--- config.mk ---
export PLATFORM = ihp-sg13g2
export DESIGN_NAME = datapath_run_ctrl
export DESIGN_NICKNAME = d
export VERILOG_FILES = /design/src/rtl/datapath_run_ctrl_pkg.sv /design/src/rtl/datapath_run_ctrl.sv
export SDC_FILE = /design/constraint.sdc
export NUM_CORES = 1
export LEC_CHECK = 0
export ABC_AREA = 1
export BUFFER_PORTS_ARGS = -buffer_cell sg13g2_buf_2
export CORE_UTILIZATION = 25
export CTS_CLUSTER_SIZE = 7
export DETAILED_ROUTE_END_ITERATION = 10
export PLACE_DENSITY_LB_ADDON = 0.25
export SKIP_CTS_REPAIR_TIMING = 1
export SYNTH_ARGS = -nofsm -noshare
export SYNTH_HDL_FRONTEND = slang
export SYNTH_SLANG_ARGS = --single-unit
--- constraint.sdc ---
create_clock -name clk -period 1.6 [get_ports clk]
set_input_delay 0.24 -clock clk [delete_from_list [all_inputs] [get_ports clk]]
set_output_delay 0.24 -clock clk [all_outputs]
set_load 0.02 [all_outputs]
--- src/rtl/datapath_run_ctrl_pkg.sv ---
// Shared encodings for the datapath run/step controller:
// run states, halt causes and host command opcodes.
package datapath_run_ctrl_pkg;

    typedef enum logic [1:0] {
        RUNST_IDLE   = 2'b00,
        RUNST_RUN    = 2'b01,
        RUNST_STEP   = 2'b10,
        RUNST_HALTED = 2'b11
    } run_state_e;

    typedef enum logic [1:0] {
        HALT_HOST = 2'b00,
        HALT_STEP = 2'b01,
        HALT_BP   = 2'b10,
        HALT_WDOG = 2'b11
    } halt_cause_e;

    typedef enum logic [1:0] {
        RCMD_NOP  = 2'b00,
        RCMD_RUN  = 2'b01,
        RCMD_STEP = 2'b10,
        RCMD_HALT = 2'b11
    } rcmd_e;

    function automatic logic is_active(input run_state_e s);
        return (s == RUNST_RUN) || (s == RUNST_STEP);
    endfunction

endpackage

--- src/rtl/datapath_run_ctrl.sv ---
// Run/step controller driving datapath.lock, with PC breakpoint,
// step budget, run watchdog and retired-instruction counter.
module datapath_run_ctrl
    import datapath_run_ctrl_pkg::*;
#(
    parameter int              PC_W     = 16,
    parameter int              STEP_W   = 16,
    parameter int              WDOG_W   = 20,
    parameter logic [WDOG_W-1:0] WDOG_MAX = 20'hFFFFF,
    parameter int              CNT_W    = 32
) (
    input  logic              clk,
    input  logic              rst,
    input  logic              cmd_valid,
    input  logic [1:0]        cmd_op,
    input  logic [STEP_W-1:0] step_count,
    input  logic              bp_en,
    input  logic [PC_W-1:0]   bp_addr,
    input  logic [PC_W-1:0]   next_pc,
    output logic              lock,
    output logic [1:0]        state,
    output logic [1:0]        halt_cause,
    output logic              cmd_err,
    output logic [CNT_W-1:0]  retired_cnt
);

    run_state_e        r_state;
    halt_cause_e       r_cause;
    logic [STEP_W-1:0] r_step_rem;
    logic [WDOG_W-1:0] r_wdog;
    logic              r_bp_skip;
    logic              r_cmd_err;
    logic [CNT_W-1:0]  r_retired;

    logic              w_bp_hit;
    logic              w_lock;
    logic              w_cmd_run;
    logic              w_cmd_step;
    logic              w_cmd_halt;
    logic              w_wdog_fire;
    logic              w_resume_skip;
    logic [STEP_W-1:0] w_step_load;

    assign w_bp_hit   = bp_en && (next_pc == bp_addr) && !r_bp_skip;
    assign w_lock     = !rst && is_active(r_state) && !w_bp_hit;
    assign w_cmd_run  = cmd_valid && (cmd_op == RCMD_RUN);
    assign w_cmd_step = cmd_valid && (cmd_op == RCMD_STEP);
    assign w_cmd_halt = cmd_valid && (cmd_op == RCMD_HALT);

    assign w_wdog_fire = (WDOG_MAX != '0) && (r_wdog == WDOG_MAX - 1'b1);

    // Resuming from a breakpoint halt must step over the matching PC once.
    assign w_resume_skip = (r_state == RUNST_HALTED) && (r_cause == HALT_BP);
    assign w_step_load   = (step_count == '0) ? STEP_W'(1) : step_count;

    always_ff @(posedge clk) begin
        if (rst) begin
            r_state    <= RUNST_IDLE;
            r_cause    <= HALT_HOST;
            r_step_rem <= '0;
            r_wdog     <= '0;
            r_bp_skip  <= 1'b0;
            r_cmd_err  <= 1'b0;
            r_retired  <= '0;
        end else begin
            r_cmd_err <= is_active(r_state) && (w_cmd_run || w_cmd_step);
            if (w_lock) begin
                r_retired <= r_retired + CNT_W'(1);
                r_bp_skip <= 1'b0;
            end
            unique case (r_state)
                RUNST_IDLE, RUNST_HALTED: begin
                    if (w_cmd_run) begin
                        r_state   <= RUNST_RUN;
                        r_wdog    <= '0;
                        r_bp_skip <= w_resume_skip;
                    end else if (w_cmd_step) begin
                        r_state    <= RUNST_STEP;
                        r_step_rem <= w_step_load;
                        r_bp_skip  <= w_resume_skip;
                    end
                end
                RUNST_RUN: begin
                    if (w_bp_hit) begin
                        r_state <= RUNST_HALTED;
                        r_cause <= HALT_BP;
                    end else if (w_wdog_fire) begin
                        r_state <= RUNST_HALTED;
                        r_cause <= HALT_WDOG;
                    end else if (w_cmd_halt) begin
                        r_state <= RUNST_HALTED;
                        r_cause <= HALT_HOST;
                    end else begin
                        r_wdog <= r_wdog + WDOG_W'(1);
                    end
                end
                RUNST_STEP: begin
                    if (w_bp_hit) begin
                        r_state <= RUNST_HALTED;
                        r_cause <= HALT_BP;
                    end else if (r_step_rem == STEP_W'(1)) begin
                        r_state <= RUNST_HALTED;
                        r_cause <= HALT_STEP;
                    end else if (w_cmd_halt) begin
                        r_state <= RUNST_HALTED;
                        r_cause <= HALT_HOST;
                    end else begin
                        r_step_rem <= r_step_rem - STEP_W'(1);
                    end
                end
                default: ;
            endcase
        end
    end

    assign lock        = w_lock;
    assign state       = r_state;
    assign halt_cause  = r_cause;
    assign cmd_err     = r_cmd_err;
    assign retired_cnt = r_retired;

endmodule

; Yosys cells after proc, flatten, opt, wreduce, memory -nomap -nowiden
; Index checks and enable logic that the tools add are counted.
[op_classes]
n_addsub = 3
eq_ne = 20
n_mux = 30
n_reduce_logical = 22
[ops]
columns = operator, n
row1 = 16-bit 2-to-1 mux, 6
row2 = 20-bit 2-to-1 mux, 4
row3 = 20-bit one-hot mux with 2 select lines, 1
row4 = "32-bit by 1-bit adder with 32-bit output, second input constant", 1
row5 = 16-bit one-hot mux with 2 select lines, 1
row6 = 2-bit 2-to-1 mux, 12
row7 = "20-bit by 1-bit adder with 20-bit output, second input constant", 1
row8 = "20-bit == test, second input constant", 1
row9 = "2-bit != test, second input constant", 9
row10 = "16-bit by 1-bit == test with 1-bit output, second input constant", 1
row11 = 16-bit == test, 1
row12 = 16-bit logical NOT, 1
row13 = "16-bit by 1-bit subtractor with 16-bit output, second input constant", 1
row14 = "2-bit == test, second input constant", 5
row15 = 1-bit logical AND, 9
row16 = 2-bit one-hot mux with 3 select lines, 1
row17 = 6-bit AND reduction, 1
row18 = 2-bit nonzero test, 3
row19 = 5-bit AND reduction, 1
row20 = "2-bit by 1-bit == test with 1-bit output, second input constant", 2
row21 = 1-bit 2-to-1 mux, 4
row22 = 2-bit one-hot mux with 2 select lines, 1
row23 = 1-bit logical NOT, 3
row24 = "3-bit != test, second input constant", 1
row25 = 3 further kinds, 4
[totals]
regBits = 74
in_bits = 54

; Logic depth before layout (Yosys ltp)
; Gate-level depths: netlist of the first run.
[logic_depth]
word_depth = 9
depth_mapped = 18
mapped_depth_nobuf = 18

; Least setup slack after synthesis of the first run
; OpenSTA, ideal clock, no wires.
[synth_path]
path_kind = register -> register
start = register r_retired[1], in the netlist retired_cnt[1]
end = register r_retired[25], in the netlist retired_cnt[25]
arrival_time_ns = 1.324
t_required_ns = 1.474
path_slack_ns = 0.150
stages_incl_launch_ff = 13
path_buffers = 0
cell_sequence = dfrbpq_1 -> nand2_2 -> nor2b_1 -> nand2_2 -> nor3_1 -> nand4_1 -> nor3_1 -> nand4_1 -> nor2_2 -> nand3_1 -> xnor2_1 -> nand2_1 -> a21oi_1
[synth_between]
elab_chain_len = 1
[synth_lines]
columns = element, line
row1 = from (decl), datapath_run_ctrl.sv:33  ; logic [CNT_W-1:0] r_retired;
row2 = from (signal assigned), datapath_run_ctrl.sv:68  ; r_retired <= r_retired + CNT_W'(1);
row3 = 32-bit by 1-bit adder with 32-bit output, datapath_run_ctrl.sv:68
; Every way passes these cells.
; A chain may end at the register's enable or synchronous reset.

; Worst setup path in the final report of the first run
[layout_path]
start = register r_step_rem[2]
end = register r_step_rem[11]
[layout_between]
elab_chain_len = 5
[layout_lines]
columns = element, line
row1 = from (decl), datapath_run_ctrl.sv:29  ; logic [STEP_W-1:0] r_step_rem;
row2 = from (signal assigned), datapath_run_ctrl.sv:79  ; r_step_rem <= w_step_load;
row3 = from (signal assigned), datapath_run_ctrl.sv:108  ; r_step_rem <= r_step_rem - STEP_W'(1);
row4 = 16-bit by 1-bit subtractor with 16-bit output, datapath_run_ctrl.sv:108
row5 = 16-bit 2-to-1 mux, datapath_run_ctrl.sv:104  ; end else if (w_cmd_halt) begin
row6 = 16-bit 2-to-1 mux, datapath_run_ctrl.sv:101  ; end else if (r_step_rem == STEP_W'(1)) begin
row7 = 16-bit 2-to-1 mux, datapath_run_ctrl.sv:98  ; if (w_bp_hit) begin
row8 = 16-bit one-hot mux with 2 select lines, datapath_run_ctrl.sv:71  ; unique case (r_state)
; Parallel ways exist; a longest one is shown, timed or not. The select of a mux whose other input is x is not followed.

==> results of run 1 <==
## flip-flops by register name, summed over array words and instances, names as in the netlist
| signal | flops |
|---|---|
| retired_cnt | 32 |
| r_wdog | 20 |
| r_step_rem | 16 |
| halt_cause | 2 |
| state | 2 |
| cmd_err | 1 |
| r_bp_skip | 1 |
## routing by layer
| layer | vias up | wire (um) | share of wire [%] |
|---|---|---|---|
| Metal2 | 1743 | 9177 | 54 |
| Metal1 | 2365 | - | - |
| Metal5 | - | 0 | 0 |
| Metal3 | 39 | 7398 | 44 |
| Metal4 | 0 | 372 | 2.2 |
## stage by stage
stage          worst slack (ps)  cell area, sq um  hold slack, ps  utilization [%]  power, mW
4_1_cts                  -253.8             10350           146.4            33.70      6.597
5_1_grt                  -61.39             10730           161.3            34.94      7.067
3_5_place_dp             -79.36              9567           287.2            31.15      4.418
3_3_place_gp             -82.63              9567           281.6            31.15      4.418
2_1_floorplan             149.7              8388           266.0                -      3.923
6_report                  78.14             10730           170.0            34.94      6.709
## kinds of logic after synthesis
logic type	synth area share [%]
simple gates	31.68
buf+inv	7.920
compound gates	11.22
flops	46.13
xor+xnor	2.956
other cells	0.09236
## worst max-delay path by stage
stage | startpoint | to | slack, ps
after floorplan | retired_cnt[1] | retired_cnt[25] | 150
after global placement | bp_en | r_step_rem[11] | -80
after detailed placement | bp_en | r_step_rem[11] | -80
after CTS | r_bp_skip | lock | -250
after global routing | retired_cnt[1] | retired_cnt[25] | -60
final | r_step_rem[2] | r_step_rem[11] | 80
## cell usage in the layout, fill, tap and decap left out, types with 2 or more instances in the layout
cell      netlist  final
a21o_1          2      2
a21oi_1        47     45
a21oi_2         1      3
a221oi_1        4      4
a22oi_1         7      7
and2_1          7      7
and3_1          3      3
and4_1          2      2
buf_1          12     79
buf_16          0     16
buf_2           0     97
buf_4           4      2
buf_8           0      4
dfrbpq_1       74     67
dfrbpq_2        0      7
inv_1          79     81
inv_2           5      7
inv_4           1      3
nand2_1        64     60
nand2_2         8     12
nand2b_1       16     15
nand2b_2        1      2
nand3_1        23     23
nand4_1        12     12
nor2_1         59     54
nor2_2         11     16
nor2b_1        16     13
nor2b_2         1      4
nor3_1         44     38
nor3_2          3      9
nor4_1          9      7
nor4_2          1      3
o21ai_1        31     31
tiehi           1     74
xnor2_1        10     10
xor2_1          6      6
## synthesized netlist by cell type
cell type,count,share of area (%)
a221oi_1,4,0.74
nor2b_1,16,1.8
or3_1,1,0.16
nor2_2,11,1.5
nand2b_2,1,0.18
o21ai_1,31,3.6
xor2_1,6,1.1
nand2_2,8,1.1
and4_1,2,0.37
a21oi_1,47,5.4
a21oi_2,1,0.18
nor4_1,9,1.2
buf_1,12,1.1
inv_4,1,0.14
nand4_1,12,1.7
nor3_1,44,5.1
nand2_1,64,5.9
xnor2_1,10,1.8
nor4_2,1,0.28
or2_1,1,0.12
and2_1,7,0.81
nor2b_2,1,0.16
nor2_1,59,5.4
nand3b_1,1,0.16
inv_1,79,5.5
buf_4,4,0.74
nor3_2,3,0.62
and3_1,3,0.48
inv_2,5,0.46
a22oi_1,7,0.97
a21o_1,2,0.32
dfrbpq_1,74,46
tiehi,1,0.092
nand2b_1,16,1.8
nand3_1,23,2.7
## layout make-up
type                       instances  area share, %
sequential                        74          33.90
clock inverter                     6         0.3044
inverter                          85          4.582
clock buffer                      17          6.983
tie                               74          5.005
timing repair buffer             181          14.47
multi-input combinational        391          34.75
## power by group through the flow
stage / sequential (mW) / combinational (mW) / clock [mW]
6_report: 2.96 / 1.61 / 2.14
5_1_grt: 2.98 / 1.80 / 2.28
4_1_cts: 2.95 / 1.45 / 2.19
3_5_place_dp: 2.97 / 1.44 / 0
3_3_place_gp: 2.97 / 1.45 / 0
2_1_floorplan: 2.98 / 0.946 / 0
## worst max-delay path: cells and delay by family (launching register included)
kind,cells,cell delay [ps]
DFF,1,200
and+or+nand+nor,9,700
buffers and inverters,7,370
AOI/OAI and AO/OA,1,130
==> results.json, run 1 <==
{
  "status": "complete, but fails checks",
  "violations": "max-fanout violations",
  "setup-tns-final_ps": 0,
  "grt.overflow.total": 0,
  "yosysSeqAreaShare_pct": 46.13,
  "path_cells": "or3_1, nor2_2, inv_2, nor2_2, inv_1, nor2_2, inv_2, nor2_2, inv_1, nor2_1, inv_1, nor2_2, inv_1, nand2_1, nand2_2, buf_1, a221oi_1",
  "r2r_slack_ps": 80,
  "vias": 4147,
  "cts.sinks": 74,
  "worstRegToRegCells": 17,
  "fp-row-count": 46,
  "metal3_usage_pct": 8.438,
  "numCtsBuffers": 17,
  "ios": 92,
  "ys.warnings.count": 1,
  "grt_use_metal2_pct": 12.42,
  "min_period_ps": 1522,
  "worst_slew_pin_slew_ps": 252.6,
  "slew_headroom_pct": 89.93,
  "p_switching_mw": 1.699,
  "r2r_end": "r_step_rem[11]",
  "register_area_sq_um": 3638,
  "synth.avg_cell_area_sq_um": 13.86,
  "synth_area_sq_um": 7858,
  "grt_max_degree": 17,
  "hpwl_um": 13590,
  "intPower_mw": 5.009,
  "p_clk_share_pct": 31.9,
  "vias_per_cell": 5.008,
  "crit_path_max_fanout": 4,
  "drv_cap": 0,
  "vdd_drop_max_v": 0.009408,
  "critPathMaxStageDelay_ps": 200,
  "rsz0062_at_grt": "true",
  "grt_most_used_layer": "Metal2",
  "antenna-diode-count": 0,
  "routed_wl_um": 16950,
  "hold_path_class": "in -> reg",
  "fmax_mhz": 657.1,
  "power_leakage_nw": 1281,
  "place.gp.congestion": 0.4875,
  "drive_gt1_share_pct": 22.34,
  "dieHeight_um": 212.3,
  "p_comb_share_pct": 23.9,
  "critPathLaunchType": "flip-flop",
  "drtIter0Drc": 122,
  "whs_path_depth": 3,
  "die_x_um": 212.3,
  "multiInputGateArea_sq_um": 3729,
  "holdPathEnd": "r_step_rem[9]",
  "dp.cells": 781,
  "min_period_over_period_pct": 95.12,
  "instances_no_fill": 828,
  "grt_pass1_wl_um": 26350,
  "setup_viol": 0,
  "ys_ff_latch": 74,
  "fill_cells": 2111,
  "drc": 0,
  "dr.pass1.iters": 4,
  "clkTransAtPathRegs_ps": 30,
  "nets": 878,
  "dieArea_sq_um": 45070,
  "clock_skew_ps": 4.510,
  "syn_to_final_growth_pct": 36.55,
  "gr-usage-all-layers_pct": 5.144,
  "drv_fanout": 1,
  "antenna_left": 0,
  "cts-root-buf": "buf_8",
  "synth.distinct_cells": 35,
  "start_util_pct": 25.58,
  "slew_viol_final": 0,
  "grt_pass1_vias": 4294,
  "critPathSlowestCell": "dfrbpq_2",
  "seq_power_share_pct": 44.2,
  "reg2reg_from": "r_step_rem[2]",
  "cp.required_ps": 1760,
  "finalHoldViolCount": 0,
  "crit_type": "reg -> reg",
  "clock_latency_ps": 300,
  "antenna_found_initial": 0,
  "tap_cells": 0,
  "crit_arrival_ps": 1680,
  "wire_per_inst_um": 20.47,
  "port-buffer-count": 91,
  "metal4_usage_pct": 0.1275,
  "cts_tree": "built",
  "sw_frac_of_total_pct": 25.32,
  "end_kind": "flip-flop",
  "power_density_nw_per_um2": 625.2,
  "cts.path.max_buffers": 2,
  "synthCells": 567,
  "core_area_sq_um": 30710,
  "crit_path_frequent_cell": "nor2_2",
  "htree_levels": 4,
  "hp-start": "step_count[9]"
}
No activity file was read; power rests on OpenSTA's default activity.
==> inputs of run 2 (changes only) <==
Settings changed: CORE_UTILIZATION 25 to 40.
==> run 2 against run 1 <==
  * The run still ends with max-fanout violations unresolved
  * Core utilization grew 21 points
  * Global-route usage grew 2.3 points
  * Via count grew 6.3%
==> results.json, run 2 (synthesis results as in run 1) <==
{
  "routed_wl_um": 16700,
  "slew_viol_final": 0,
  "power_density_nw_per_um2": 636.9,
  "clock_latency_ps": 300,
  "crit_type": "reg -> reg",
  "cts-root-buf": "buf_8",
  "end_kind": "flip-flop",
  "tap_cells": 0,
  "die_x_um": 175.2,
  "critPathLaunchType": "flip-flop",
  "p_comb_share_pct": 24.1,
  "vias": 4408,
  "gr-usage-all-layers_pct": 7.430,
  "drv_cap": 0,
  "core_area_sq_um": 19010,
  "port-buffer-count": 91,
  "seq_power_share_pct": 43.9,
  "crit_path_max_fanout": 4,
  "critPathLaunch": "retired_cnt[1]",
  "ios": 92,
  "hpwl_um": 13070,
  "dieArea_sq_um": 30680,
  "drc": 0,
  "dp.cells": 763,
  "worst_slew_pin_slew_ps": 255.9,
  "antenna_found_initial": 0,
  "hp-start": "rst",
  "final_common_cell": "buf_2",
  "place.gp.congestion": 0.4942,
  "cts.sinks": 74,
  "crit_arrival_ps": 1740,
  "r2r_slack_ps": 30,
  "grt_pass1_vias": 4278,
  "critPathBufInv": 2,
  "p_switching_mw": 1.754,
  "place_area_sq_um": 9435,
  "p_clk_share_pct": 32.0,
  "nets": 867,
  "cts.path.max_buffers": 2,
  "min_period_ps": 1573,
  "reg2reg_from": "retired_cnt[1]",
  "finalHoldViolCount": 0,
  "fmax_mhz": 635.7,
  "dieHeight_um": 175.2,
  "power_leakage_nw": 575.2,
  "fill_cells": 1102,
  "finish.instance_area_sq_um": 10610,
  "wl_metal2_um": 9347,
  "cp_top_family": "simple AND/OR/NAND/NOR gates",
  "clkTransAtPathRegs_ps": 30,
  "cts_tree": "built",
  "metal3_length_um": 6757,
  "whs_ps": 143.9,
  "antenna-diode-count": 0,
  "critPathSlowestCell": "dfrbpq_2",
  "grt.overflow.total": 0,
  "setup_viol": 0,
  "hold_path_class": "in -> reg",
  "wire_per_inst_um": 20.44,
  "dr.pass1.iters": 4,
  "grt_max_degree": 17,
  "fp-row-count": 36,
  "intPower_mw": 5.004,
  "vdd_drop_max_v": 0.01123,
  "drv_fanout": 1,
  "cp.depth": 14,
  "critPathMaxStageDelay_ps": 190,
  "drive_gt1_share_pct": 22.64,
  "sw_frac_of_total_pct": 25.95,
  "power_mw": 6.758,
  "vias_per_cell": 5.395,
  "status": "complete, but fails checks",
  "metal4WireLength_um": 597,
  "numCtsBuffers": 17,
  "syn_to_final_growth_pct": 35.03,
  "largest_register_ffs": 32,
  "layout.cells.most_common_list": "buf_2 (96), inv_1 (77), tiehi (74), buf_1 (69), dfrbpq_1 (68)",
  "grt_pass1_wl_um": 26270,
  "path_cells": "nand2_2, nor2b_2, nand2_2, nor3_2, nand4_1, nor3_2, nand4_1, buf_1, nor2_2, buf_2, nand2_1, xnor2_1, nand2_1, a21oi_1",
  "start_util_pct": 41.34,
  "setup.worst_path.end": "retired_cnt[24]",
  "r2r_end": "retired_cnt[24]",
  "antenna_left": 0,
  "violations": "max-fanout violations",
  "slew_headroom_pct": 89.80,
  "worstRegToRegCells": 14,
  "clock_skew_ps": 10.51,
  "htree_levels": 4,
  "drtIter0Drc": 182,
  "instances_no_fill": 817,
  "min_period_over_period_pct": 98.31,
  "cp.required_ps": 1770,
  "rsz0062_at_grt": "true"
}
-- run 2: cell types whose count changed in the layout (fill, tap and decap cells not counted), sizes merged --
cell	delta
buf	-11
-- run 2: worst reg2reg max path, delay by kind of cell (launching register included) --
family | cells | stage delay (ps)
and+or+nand+nor | 10 | 890
buffers and inverters | 2 | 210
DFF | 1 | 190
xor gates and xnor gates | 1 | 70
AOI/OAI and AO/OA | 1 | 70
-- run 2: per-stage QoR --
stage / utilization (%) / TNS, ps / setup slack (ps)
2_1_floorplan: - / 0 / 149.7
3_3_place_gp: 49.64 / 0 / 32.21
3_5_place_dp: 49.64 / 0 / 3.872
4_1_cts: 53.75 / -156.5 / -128.3
5_1_grt: 55.82 / -795.3 / -101.6
6_report: 55.82 / 0 / 27.04
-- run 2: worst min path at each step --
stage	depth (start not counted)	slack, ps	end
CTS	2	140	retired_cnt[0]
global route	2	110	retired_cnt[0]
global placement	2	280	r_step_rem[7]
floorplan	2	270	r_step_rem[7]
finish	2	140	retired_cnt[0]
detailed placement	2	290	r_step_rem[7]
-- run 2: area by class of cell --
cell class | instances | area, sq um | share of cell area [%]
Tie cell | 74 | 537.1 | 5.062
Clock buffer | 17 | 749.3 | 7.062
Inverter | 85 | 495.3 | 4.668
Sequential cell | 74 | 3636 | 34.27
Timing Repair Buffer | 170 | 1453 | 13.70
Clock inverter | 6 | 32.66 | 0.3078
Multi-Input combinational cell | 391 | 3707 | 34.94
-- run 2: routing by layer --
metal	track usage (%)	up-vias	part of all wire, %
Metal1	-	2346	-
Metal2	19.68	1970	56
Metal3	11.03	92	40
Metal4	0	0	3.6
Metal5	0	-	0
-- run 2: power by group through the flow --
stage | clock (mW) | sequential (mW) | combinational [mW]
after floorplan | 0 | 2.98 | 0.946
after global placement | 0 | 2.97 | 1.33
after detailed placement | 0 | 2.98 | 1.37
after CTS | 2.20 | 2.96 | 1.38
after global routing | 2.28 | 2.99 | 1.82
final | 2.16 | 2.97 | 1.63
==> inputs of run 3 (changes only) <==
Settings changed: MAX_ROUTING_LAYER set to Metal4.
==> run 3 against run 2 <==
  * The run still ends with max-fanout violations unresolved
  * Clock skew rose by 11 ps
  * Non-clock buffer count decreased by 6
  * Die area did not move
  * Power fell by 0.13%
  * Fmax up 2.4%
  * First-iteration DRC count decreased by 9.3%
  * Critical endpoint is now retired_cnt[30]
  * Largest power group unchanged
==> results.json, run 3 (synthesis results as in run 1) <==
{
  "vias_per_cell": 5.401,
  "min_period_ps": 1537,
  "slew_headroom_pct": 89.87,
  "final_common_cell": "buf_2",
  "critPathLaunchType": "flip-flop",
  "nets": 861,
  "slew_viol_final": 0,
  "drc": 0,
  "r2r_slack_ps": 60,
  "drv_cap": 0,
  "antenna_left": 0,
  "worstRegToRegCells": 13,
  "routed_wl_um": 16700,
  "setup_viol": 0,
  "tap_cells": 0,
  "rsz0062_at_grt": "true",
  "violations": "max-fanout violations",
  "cts.sinks": 74,
  "worst_slew_pin_slew_ps": 253.9,
  "hold_path_class": "in -> reg",
  "port-buffer-count": 91,
  "critPathBufInv": 1,
  "whs_path_depth": 2,
  "vdd_drop_max_v": 0.01181,
  "crit_type": "reg -> reg",
  "power_leakage_nw": 577.4,
  "metal4WireLength_um": 509,
  "antenna_found_initial": 0,
  "cts-root-buf": "buf_8",
  "vias": 4380,
  "critPathSlowestCell": "nand4_1",
  "critPathMaxStageDelay_ps": 200,
  "wl_metal2_um": 9461,
  "layout.cells.most_common_list": "buf_2 (98), inv_1 (76), tiehi (74), dfrbpq_1 (65), buf_1 (61)",
  "cp.required_ps": 1780,
  "die_x_um": 175.2,
  "status": "complete, but fails checks",
  "start_util_pct": 41.34,
  "grt_max_degree": 17,
  "dieArea_sq_um": 30680,
  "fp-row-count": 36,
  "end_kind": "flip-flop",
  "grt_pass1_vias": 4313,
  "grt.overflow.total": 0,
  "drv_fanout": 1,
  "clock_skew_ps": 21.29,
  "numCtsBuffers": 17,
  "core_area_sq_um": 19010,
  "crit_arrival_ps": 1720,
  "htree_levels": 4,
  "preCtsSetupSlack_ps": 3.872,
  "drive_gt1_share_pct": 23.67,
  "layout_setup_ws_ps": 63.38,
  "wire_per_inst_um": 20.60,
  "ios": 92,
  "dieHeight_um": 175.2,
  "power_density_nw_per_um2": 638.0,
  "reg2reg_from": "retired_cnt[4]",
  "fmax_mhz": 650.8,
  "cts.path.max_buffers": 2,
  "cp_top_family": "simple AND/OR/NAND/NOR gates",
  "crit_path_max_fanout": 3,
  "gr-usage-all-layers_pct": 10.31,
  "place.gp.congestion": 0.6112,
  "syn_to_final_growth_pct": 34.61,
  "holdPathEnd": "retired_cnt[0]",
  "dr.pass1.iters": 4,
  "whs_ps": 143.2,
  "cts_tree": "built",
  "metal3_length_um": 6734,
  "grt_pass1_wl_um": 26340,
  "hp-start": "rst",
  "largest_register_ffs": 32,
  "r2r_end": "retired_cnt[30]",
  "hpwl_um": 13070,
  "finalHoldViolCount": 0,
  "clkTransAtPathRegs_ps": 30,
  "path_cells": "nand2_2, nor2b_2, nand2_2, nor3_2, nand4_1, nor3_2, nand4_1, buf_1, nor3_2, nand4_1, nand2_1, nand2_1, a21oi_2",
  "clock_latency_ps": 300,
  "antenna-diode-count": 0,
  "min_period_over_period_pct": 96.04,
  "drtIter0Drc": 165
}
-- run 3: worst register-to-register path, delay by kind of cell (launching register included) --
family | cells | stage delay [ps]
AO/OA/AOI/OAI | 1 | 60
flip-flops | 1 | 190
buffers and inverters | 1 | 120
AND/OR/NAND/NOR | 11 | 1050
-- run 3: worst max path at each step --
stage,slack [ps],from,endpoint,cells past startpoint
after CTS,-130,r_bp_skip,lock,11
after global placement,30,bp_addr[9],retired_cnt[20],15
final,60,retired_cnt[4],retired_cnt[30],13
after floorplan,150,retired_cnt[1],retired_cnt[25],12
after detailed placement,4,bp_addr[13],retired_cnt[20],15
after global routing,-80,retired_cnt[7],retired_cnt[28],12
-- run 3: stage by stage --
stage                     setup TNS, ps  util, %  instances  cell area [sq um]  power, mW
after floorplan                       0        -        640               8388      3.923
after global placement                0    49.64        763               9435      4.303
after detailed placement              0    49.64        763               9435      4.349
after CTS                        -156.5    53.75        786              10220      6.540
after global routing             -413.9    55.65        811              10580      7.076
final                                 0    55.65        811              10580      6.749
-- run 3: area by class of cell --
class	instances	area (sq um)
Clock buffer	17	749.3
Clock inverter	6	32.66
Fill cell	1105	8430
Inverter	85	497.1
Multi-Input combinational cell	391	3707
Sequential cell	74	3642
Tie cell	74	537.1
Timing Repair Buffer	164	1413
-- run 3: layer usage --
layer	share of wire, %	vias to the layer above	track usage (%)
Metal1	-	2336	-
Metal2	57	1956	19.53
Metal3	40	88	11.15
Metal4	3.0	0	0
Metal5	0	-	-
-- run 3: power by group --
group / switching, mW / total (mW) / internal (mW)
Sequential: 0.125 / 2.97 / 2.85
Clock: 0.655 / 2.16 / 1.51
Combinational: 0.970 / 1.61 / 0.644
Total: 1.75 / 6.75 / 5.00
